### src/rtl/pipe_skid_reg.sv
// Purpose : registered pipeline stage with a one-entry skid buffer and a saturating stall counter.
// Latency : one cycle from accept to out_*; in_ready comes straight from a flop, so it never depends combinationally on out_ready.
// Backpressure: a second entry parks in skid while main is stalled; in_ready drops only when skid is occupied.
//
// Ports:
//   clk, reset (async active-low), flush (sync kill of held entries)
//   in_valid/in_ready/in_ctrl/in_data    upstream handshake + payload
//   out_valid/out_ready/out_ctrl/out_data downstream handshake + payload (driven from main)
//   stall_cnt                            saturating count of out_valid & !out_ready cycles
module pipe_skid_reg #(
  parameter int                 DATA_W   = 8,
  parameter int                 CTRL_W   = 8,
  parameter logic [CTRL_W-1:0]  CTRL_RST = {CTRL_W{1'b0}},
  parameter int                 CNT_W    = 8
) (
  input  logic              clk,
  input  logic              reset,
  input  logic              flush,
  input  logic              in_valid,
  output logic              in_ready,
  input  logic [CTRL_W-1:0] in_ctrl,
  input  logic [DATA_W-1:0] in_data,
  output logic              out_valid,
  input  logic              out_ready,
  output logic [CTRL_W-1:0] out_ctrl,
  output logic [DATA_W-1:0] out_data,
  output logic [CNT_W-1:0]  stall_cnt
);

  localparam logic [CNT_W-1:0] CNT_MAX = {CNT_W{1'b1}};
  localparam logic [CNT_W-1:0] CNT_ONE = CNT_W'(1);

  logic              r_main_vld;
  logic [CTRL_W-1:0] r_main_ctrl;
  logic [DATA_W-1:0] r_main_data;
  logic              r_skid_vld;
  logic [CTRL_W-1:0] r_skid_ctrl;
  logic [DATA_W-1:0] r_skid_data;
  logic [CNT_W-1:0]  r_stall_cnt;

  logic w_accept;
  logic w_release;
  logic w_stall;

  // skid can only be occupied while main is occupied, so in_ready low
  // always implies a full stage.
  assign w_accept  = in_valid & ~r_skid_vld;
  assign w_release = r_main_vld & out_ready;
  assign w_stall   = r_main_vld & ~out_ready;

  assign in_ready  = ~r_skid_vld;
  assign out_valid = r_main_vld;
  assign out_ctrl  = r_main_ctrl;
  assign out_data  = r_main_data;
  assign stall_cnt = r_stall_cnt;

  // Entry storage. out_ctrl is forced to the bubble code whenever main
  // empties so downstream sees a harmless control word; out_data is left
  // alone in that case to avoid needless toggling.
  always_ff @(posedge clk or negedge reset) begin
    if (!reset) begin
      r_main_vld  <= 1'b0;
      r_main_ctrl <= CTRL_RST;
      r_main_data <= '0;
      r_skid_vld  <= 1'b0;
      r_skid_ctrl <= '0;
      r_skid_data <= '0;
    end else if (flush) begin
      // flush beats any simultaneous accept/release; the incoming entry is lost
      r_main_vld  <= 1'b0;
      r_skid_vld  <= 1'b0;
      r_main_ctrl <= CTRL_RST;
    end else if (w_release) begin
      if (r_skid_vld) begin
        // in_ready is low here, so no accept can coincide with the drain
        r_main_ctrl <= r_skid_ctrl;
        r_main_data <= r_skid_data;
        r_skid_vld  <= 1'b0;
      end else if (w_accept) begin
        r_main_ctrl <= in_ctrl;
        r_main_data <= in_data;
      end else begin
        r_main_vld  <= 1'b0;
        r_main_ctrl <= CTRL_RST;
      end
    end else if (w_accept) begin
      if (!r_main_vld) begin
        r_main_vld  <= 1'b1;
        r_main_ctrl <= in_ctrl;
        r_main_data <= in_data;
      end else begin
        r_skid_vld  <= 1'b1;
        r_skid_ctrl <= in_ctrl;
        r_skid_data <= in_data;
      end
    end
  end

  // Stall counter ignores flush: it measures downstream backpressure seen
  // on the wire, not what happens to the entries afterwards.
  always_ff @(posedge clk or negedge reset) begin
    if (!reset) begin
      r_stall_cnt <= '0;
    end else if (w_stall && (r_stall_cnt != CNT_MAX)) begin
      r_stall_cnt <= r_stall_cnt + CNT_ONE;
    end
  end

endmodule
### config.mk
export PLATFORM = asap7
export DESIGN_NAME = pipe_skid_reg
export DESIGN_NICKNAME = d
export VERILOG_FILES = /design/src/rtl/pipe_skid_reg.sv
export SDC_FILE = /design/constraint.sdc
export NUM_CORES = 1
export LEC_CHECK = 0
export BUFFER_PORTS_ARGS = -buffer_cell BUFx2_ASAP7_75t_R
export CAP_MARGIN = 10
export CORE_UTILIZATION = 27
export CORNER = WC
export DETAILED_ROUTE_END_ITERATION = 7
export GPL_TIMING_DRIVEN = 0
export RECOVER_POWER = 50
export SKIP_LAST_GASP = 1
export SYNTH_ARGS = -nofsm -noshare
export SYNTH_HDL_FRONTEND = slang
export SYNTH_SLANG_ARGS = --single-unit
### constraint.sdc
# times in ps, capacitances in fF
create_clock -name clk -period 724 [get_ports clk]
set_input_delay 144.8 -clock clk [delete_from_list [all_inputs] [get_ports clk]]
set_output_delay 144.8 -clock clk [all_outputs]
set_load 5 [all_outputs]
**Word-level counts from Yosys, hierarchy flattened**

Index checks and enable logic that the tools add are counted.

- $add $sub $neg: 1
- Equality and inequality tests: 5
- Multiplexer cells: 20
- Bitwise operators: 7
- Reductions and logical operators: 10

Operators with widths:

| kind | count |
|---|---|
| 8-bit 2-to-1 mux | 11 |
| 1-bit 2-to-1 mux | 9 |
| 8-bit by 1-bit adder with 8-bit output (second input constant) | 1 |
| 8-bit != test (second input constant) | 1 |
| 4-bit AND reduction | 2 |
| 3-bit != test (second input constant) | 2 |
| 3-bit nonzero test | 2 |
| 1-bit NOT | 4 |
| 2-bit AND reduction | 2 |
| 2-bit nonzero test | 2 |
| 1-bit AND | 3 |
| 3-bit by 2-bit != test with 1-bit output (second input constant) | 1 |
| 3-bit AND reduction | 1 |
| 2-bit by 1-bit != test with 1-bit output (second input constant) | 1 |
| 1-bit logical AND | 1 |

- Register bits after elaboration: 42
- Input port bits: 21
- Output and inout bits: 26
- Logic and storage cells: 50

**Longest topological paths before layout**

Gate-level depths: netlist (run 1).

- Word-level depth: 6
- Gate-level depth with buffers: 6
- Depth with buffers taken out: 4

**Least setup slack after synthesis (run 1)**

Ideal clock, no wire load.

- Path type: reg-to-reg
- Start point: register r_skid_vld
- End point: register r_main_data[0] (netlist: out_data[0])
- Library setup time: 37.4 ps
- Arrival: 358.5 ps
- Data required time: 686.6 ps
- Setup slack: 328.1 ps
- Stages on the path, launching flop included: 5
- Path buffers: 0
- Period minus slack after synthesis: 395.9 ps
- Cell sequence: DFFASRHQNx1 NAND2x1 AOI211x1 OA211x2 AOI21x1

- Cells in the longest elaborated chain, start to end: 4
- Elaborated cells between the ends (all ways): 7
- Those cells by class: mux: 2; bitwise: 2; reduce/logical: 3

Ends and longest elaborated chain:

| item | line | source |
|---|---|---|
| start, declared | 36 | `logic r_skid_vld;` |
| start signal, assigned | 65 | `r_skid_vld <= 1'b0;` |
| start signal, assigned | 71 | `r_skid_vld <= 1'b0;` |
| start signal, assigned | 78 | `r_skid_vld <= 1'b0;` |
| 1-bit NOT | 47 | `assign w_accept = in_valid & ~r_skid_vld;` |
| 1-bit AND | 47 |  |
| 2-bit nonzero test (no line) | n/a |  |
| 4-bit AND reduction (no line) | n/a |  |
| end signal, assigned | 77 | `r_main_data <= r_skid_data;` |
| end signal, assigned | 81 | `r_main_data <= in_data;` |
| end signal, assigned | 90 | `r_main_data <= in_data;` |
| end, declared | 35 | `logic [DATA_W-1:0] r_main_data;` |

Parallel ways exist; a longest one is shown, timed or not.
A chain may end at the register's enable or synchronous reset.

**Final worst setup path (run 1)**

- Start point: register r_main_vld (netlist: out_valid)
- End point: output port out_valid

RTL lines:

| item | line | source |
|---|---|---|
| start, declared | 33 | `logic r_main_vld;` |
| start signal, assigned | 62 | `r_main_vld <= 1'b0;` |
| start signal, assigned | 70 | `r_main_vld <= 1'b0;` |
| start signal, assigned | 83 | `r_main_vld <= 1'b0;` |
| end, declared | 23 | `output logic out_valid,` |

No word-level cell between the ends.

==> results.ini, run 1 <==
[outcome]
status = finished clean

[drt]
vias = 2104
detail-route-antenna-nets = 0
drc = 0
dr.first_iter.drc_count = 30
dr.pass1.iters = 3
drt_wl_total_microns = 642
drt-wirelength-per-cell_microns = 1.69
via_per_inst = 5.55

[worst_setup_path]
crit_type = register to output port
end_kind = output port
crit_fanout = 7
rrSetupSlack_ps = 322
reg2regPathDepth = 4
crit_arrival_ps = 298
cp-start-kind = register
cp_data_required_time_ps = 579
reg2reg_to = out_data[0]
reg2reg_from = r_skid_vld

[layout]
final_cell_mix = BUFx2 (54), INVx1 (43), DFFASRHQNx1 (42), TIEHIx1 (42), NOR2x1 (20)
design_area_sq_um = 39.0
final_nets = 321
diodes = 0
fill_cells = 546
layout-drive-gt1-share_pct = 31.2
syn2layout_area_growth_pct = 26.1
final_common_cell = BUFx2

[run]
maxCapViolCount = 0

[yosys]
synth_top_flop_cell = DFFASRHQNx1
avgSynthCellArea_sq_um = 0.150
synthDistinctLibCells = 30
yosys_warnings = 1
synthCells = 206
synth-seq-area-share_pct = 51.5
synth_seq_cells = 42
synthArstFlopShare_pct = 100
netlist_area_sq_um = 30.9

[cts]
clock-sinks = 42
cts_setup_buffers = 0
cts_root_buf = BUFx4
hold_buffers = 0
cts_made_buffers = 5
cts_resized = 0
cts_buffer_depth = 2
cts_tree = built
htreeDepth = 2
cts.clk_slew.worst_paths_ps = 36
insertion_delay_ps = 81

[power]
ir_drop_uv = 1560
power_uw = 163
p_per_area_nw_per_um2 = 4190
leakage_uw = 0.326

[global_route]
first_global_vias = 2072
grt_pass1_wl_microns = 1020
gr-total-overflow = 0
grt_max_degree = 43
grtUsageTotal_pct = 4.91

[timing]
slew_headroom_pct = 10.2
timing.setup.tns_ps = 0
fin_skew_ps = 4.86
slew_viol_final = 0
fin_crit_ps = 443
report.final.hold_viol_count = 0
rsz0062_at_grt = no
tightestPinTransition_ps = 287
fin_crit_sh_pct = 61.1
fmax_mhz = 2260
setup_viol = 0

[floorplan]
start_util_pct = 27.6
die-area_sq_um = 161
design.core.area_sq_um = 112
die_y_microns = 12.7
io_pins = 47
die_w_microns = 12.7
rows = 39

[worst_hold_path]
min_path_cells = 2
hold_class = primary input to register
hold_path_startpoint = flush
hold_end = out_valid

[place]
portBuffers = 46
placed_area_sq_um = 38.3
dp_hpwl_microns = 468
place_congestion = 0.514

## worst max path at each step
stage / from / end / slack (ps) / cells after the start
after global placement: out_ready / out_data[7] / 291 / 6
final: out_valid / out_valid / 281 / 3
after global routing: out_valid / out_valid / 271 / 3
after detailed placement: in_valid / out_data[0] / 289 / 5
after CTS: stall_cnt[0] / stall_cnt[0] / 286 / 2
after floorplan: r_skid_vld / out_data[0] / 328 / 4
## sequential cells by signal, summed over array words and instances (netlist names)
name / cells
out_ctrl: 8
out_data: 8
out_valid: 1
r_skid_ctrl: 8
r_skid_data: 8
r_skid_vld: 1
stall_cnt: 8
## critical path, cell delays in order (launching register included)
cell and delay, ps:
DFFASRHQNx1 89, BUFx2 48, INVx2 29, BUFx2 50
## synth_stat cells, types with 6 or more instances
| cell type | number | area, sq um |
|---|---|---|
| INVx1 | 43 | 1.88 |
| DFFASRHQNx1 | 42 | 15.9 |
| AO21x1 | 19 | 1.66 |
| NOR2x1 | 19 | 1.66 |
| OR4x1 | 11 | 1.12 |
| AOI21x1 | 9 | 1.05 |
| OA211x2 | 9 | 1.05 |
| OA22x2 | 8 | 1.17 |
| OAI22x1 | 8 | 1.17 |
| BUFx2 | 6 | 0.437 |
## report_power, final
| part | internal [uW] | switching, uW | leakage [uW] | total, uW |
|---|---|---|---|---|
| combinational | 23.9 | 31.5 | 0.213 | 55.6 |
| clock | 14.3 | 17.8 | 0.0137 | 32.2 |
| sequential | 64.6 | 10.8 | 0.100 | 75.4 |
| total | 103 | 60.0 | 0.326 | 163 |
## cell type report
| type | instances | area (sq um) | area share (%) |
|---|---|---|---|
| clock inverter | 2 | 0.146 | 0.374 |
| buffer | 10 | 0.875 | 2.24 |
| tie | 42 | 1.84 | 4.71 |
| sequential | 42 | 15.9 | 40.9 |
| tap | 78 | 2.27 | 5.84 |
| clock buffer | 6 | 0.685 | 1.76 |
| multi-input combinational | 109 | 11.9 | 30.6 |
| timing repair buffer | 46 | 3.35 | 8.60 |
| inverter | 44 | 1.94 | 4.98 |
## stage by stage
| stage | hold slack [ps] | setup slack (ps) | util [%] | std cells |
|---|---|---|---|---|
| floorplan | 79.4 | 328 | - | 247 |
| global placement | 82.3 | 291 | 34.2 | 371 |
| detailed placement | 83.2 | 289 | 34.2 | 371 |
| CTS | 81.8 | 286 | 35.0 | 379 |
| global route | 80.1 | 271 | 34.8 | 379 |
| finish | 82.0 | 281 | 34.8 | 379 |
## logic make-up (layout without fill, tap and decap cells)
group / after synthesis / in the layout / synth area share, %
simple gates: 45 / 45 / 13.8
buf+inv: 54 / 108 / 9.48
flops: 42 / 42 / 51.5
other cells: 1 / 42 / 0.142
compound gates: 60 / 60 / 22.9
xor+xnor: 4 / 4 / 2.12
## metal layers
metal  GRT usage [%]  wire, microns  share of wire, %  vias to the layer above
M7                 0              0                 0                        -
M6                 0              0                 0                        0
M5              1.34             24               3.7                        0
M4              2.15             55               8.6                       28
M3              9.47            296                46                       96
M2              11.2            266                41                     1153
M1                 -              -                 -                      827
(Power assumes the default switching activity.)
==> run 2, diff against run 1 <==
==> constraint.sdc (replaced) <==
# times in ps, capacitances in fF
create_clock -name clk -period 420 [get_ports clk]
set_input_delay 84 -clock clk [delete_from_list [all_inputs] [get_ports clk]]
set_output_delay 84 -clock clk [all_outputs]
set_load 5 [all_outputs]
==> run 2 against run 1 <==
Effect of this change: combinational power is 74% higher; non-clock buffer count is 1 higher; global-route usage stayed put; cell count is 0.26% higher; critical path depth is 1 higher; hold slack worse by 60 ps; critical endpoint is now out_ctrl[0]; largest cell class unchanged.
==> results.ini, run 2 (synthesis gave the netlist of run 1 again) <==
[timing]
tightestPinTransition_ps = 287  ; -0.430 ps
slew_headroom_pct = 10.3  ; +0.13 points
timing.setup.tns_ps = 0  ; unchanged
setup_viol = 0  ; unchanged
fin_crit_sh_pct = 94.4
slew_viol_final = 0  ; unchanged
fin_crit_ps = 397
hold_ws_ps = 21.7  ; -60.3 ps
report.final.hold_viol_count = 0  ; unchanged
rsz0062_at_grt = no
fmax_mhz = 2520
fin_skew_ps = 4.74  ; -0.115 ps

[cts]
htreeDepth = 2  ; unchanged
cts_resized = 0  ; unchanged
cts_setup_buffers = 0  ; unchanged
cts_tree = built
hold_buffers = 0  ; unchanged
cts.clk_slew.worst_paths_ps = 37  ; about the same
insertion_delay_ps = 81  ; about the same
cts_made_buffers = 5  ; unchanged
clock-sinks = 42  ; unchanged
cts_buffer_depth = 2  ; unchanged
cts_root_buf = BUFx4

[drt]
top_layer_used = M5
m2_length_microns = 266  ; unchanged
wl_m3_microns = 301  ; +1.7%
drt-wirelength-per-cell_microns = 1.70  ; +0.20%
dr.pass1.iters = 2  ; -1
wl_m4_microns = 54  ; -1.8%
via_per_inst = 5.59  ; +0.68%
vias = 2124  ; +0.95%
detail-route-antenna-nets = 0  ; unchanged
drt_wl_total_microns = 645  ; +0.47%
drc = 0  ; unchanged
dr.first_iter.drc_count = 44  ; +47%

[floorplan]
io_pins = 47  ; unchanged
die-area_sq_um = 161  ; unchanged
die_w_microns = 12.7  ; unchanged
rows = 39  ; unchanged
design.core.area_sq_um = 112  ; unchanged
die_y_microns = 12.7  ; unchanged
start_util_pct = 27.6  ; unchanged

[global_route]
first_global_vias = 2072  ; unchanged
gr-total-overflow = 0  ; unchanged
grtUsageTotal_pct = 4.91  ; unchanged
grt_pass1_wl_microns = 1020  ; unchanged
grt_max_degree = 43  ; unchanged

[layout]
final_common_cell = BUFx2
diodes = 0  ; unchanged
design_area_sq_um = 39.3  ; +0.86%
fill_cells = 546  ; unchanged
layout-drive-gt1-share_pct = 32.1  ; +0.89 points
final_cell_mix = BUFx2 (52), INVx1 (43), DFFASRHQNx1 (42), TIEHIx1 (42)
final_nets = 322  ; +0.31%
syn2layout_area_growth_pct = 27.2
finish.utilization_pct = 35.1  ; +0.30 points

[power]
power_frac_clock_pct = 19.6  ; about the same
swShare_pct = 36.8  ; about the same
p_per_area_nw_per_um2 = 7170  ; +71%
ir_drop_uv = 2700  ; +72%
switchingPower_uw = 104  ; +73%
power_frac_comb_pct = 34.2  ; about the same
leakage_uw = 0.337  ; +3.2%
intPower_uw = 178  ; +73%
seq_power_share_pct = 46.1  ; about the same

[worst_hold_path]
hold_class = primary input to register

[worst_setup_path]
crit_path_max_incr_delay_ps = 131  ; +42 ps
critPathTopFamily = flip-flops
cp-start-kind = register
crit_type = register to register
crit_buf_inv = 1  ; -2
crit_arrival_ps = 447  ; +149 ps
cpMaxStageDelayCell = DFFASRHQNx1
crit_fanout = 10  ; +3
cp_data_required_time_ps = 471  ; -109 ps
path_cells = BUFx2 > OR3x1 > OA22x2 > OAI22x1
end_kind = register

[place]
placed_area_sq_um = 38.3  ; unchanged
dp_hpwl_microns = 468  ; unchanged
portBuffers = 46  ; unchanged
place_congestion = 0.514  ; unchanged

[run]
maxCapViolCount = 0  ; unchanged

[outcome]
status = finished clean

## run 2: cell types whose count changed in the layout (fill, tap and decap cells not counted)
cell / delta
BUFx4f: +1
AND4x1: -1
BUFx6f: +2
BUFx2: -2
AND4x2: +1
NOR2x1: -1
NOR2x2: +1
## run 2: per-layer routing
layer / track usage (%) / vias up
M1: - / 829
M2: 11.2 / 1165
M3: 9.47 / 103
M4: 2.15 / 27
M5: 1.34 / 0
M6: 0 / 0
M7: 0 / -
## run 2: final cells by class
cell class              instances  area (sq um)  area share (%)
well taps                      78          2.27            5.79
clock buffers                   6         0.685            1.74
inverters                      44          1.94            4.93
flip-flops and latches         42          15.9            40.5
plain buffers                  10         0.991            2.52
clock inverters                 2         0.146           0.371
multi-input cells             109          12.0            30.6
repair buffers                 47          3.50            8.90
tie cells                      42          1.84            4.67
## run 2: path summary, 6_finish.rpt
| check | startpoint | end | slack, ps | cells past startpoint |
|---|---|---|---|---|
| min | flush | out_valid | 22 | 2 |
| max | r_skid_vld | out_ctrl[0] | 23 | 4 |
| max in group asynchronous | reset | out_data[7] | 302 | 1 |
| min reg2reg | out_ctrl[3] | out_ctrl[3] | 82 | 1 |
| max reg2reg | r_skid_vld | out_ctrl[0] | 23 | 4 |
| min in group asynchronous | reset | out_ctrl[6] | 60 | 1 |
## run 2: through the flow
step	total power, uW	worst slack, ps	std cells
after floorplan	203	24.1	247
after global placement	228	22.9	371
after detailed placement	229	19.4	371
after CTS	284	15.0	379
after global routing	292	13.3	380
final	282	23.5	380
## run 2: power groups by stage
| stage | clock (uW) | sequential, uW | combinational (uW) |
|---|---|---|---|
| global route | 59.5 | 132 | 101 |
| global placement | 0 | 132 | 95.9 |
| CTS | 56.9 | 130 | 97.0 |
| detailed placement | 0 | 133 | 96.6 |
| floorplan | 0 | 130 | 73.1 |
| finish | 55.4 | 130 | 96.5 |
## run 2: worst reg2reg max path, delay by kind of cell, from the launching register on
kind | cells | stage delay, ps
buf+inv | 1 | 70
compound gates | 2 | 81
flops | 1 | 131
simple gates | 1 | 85
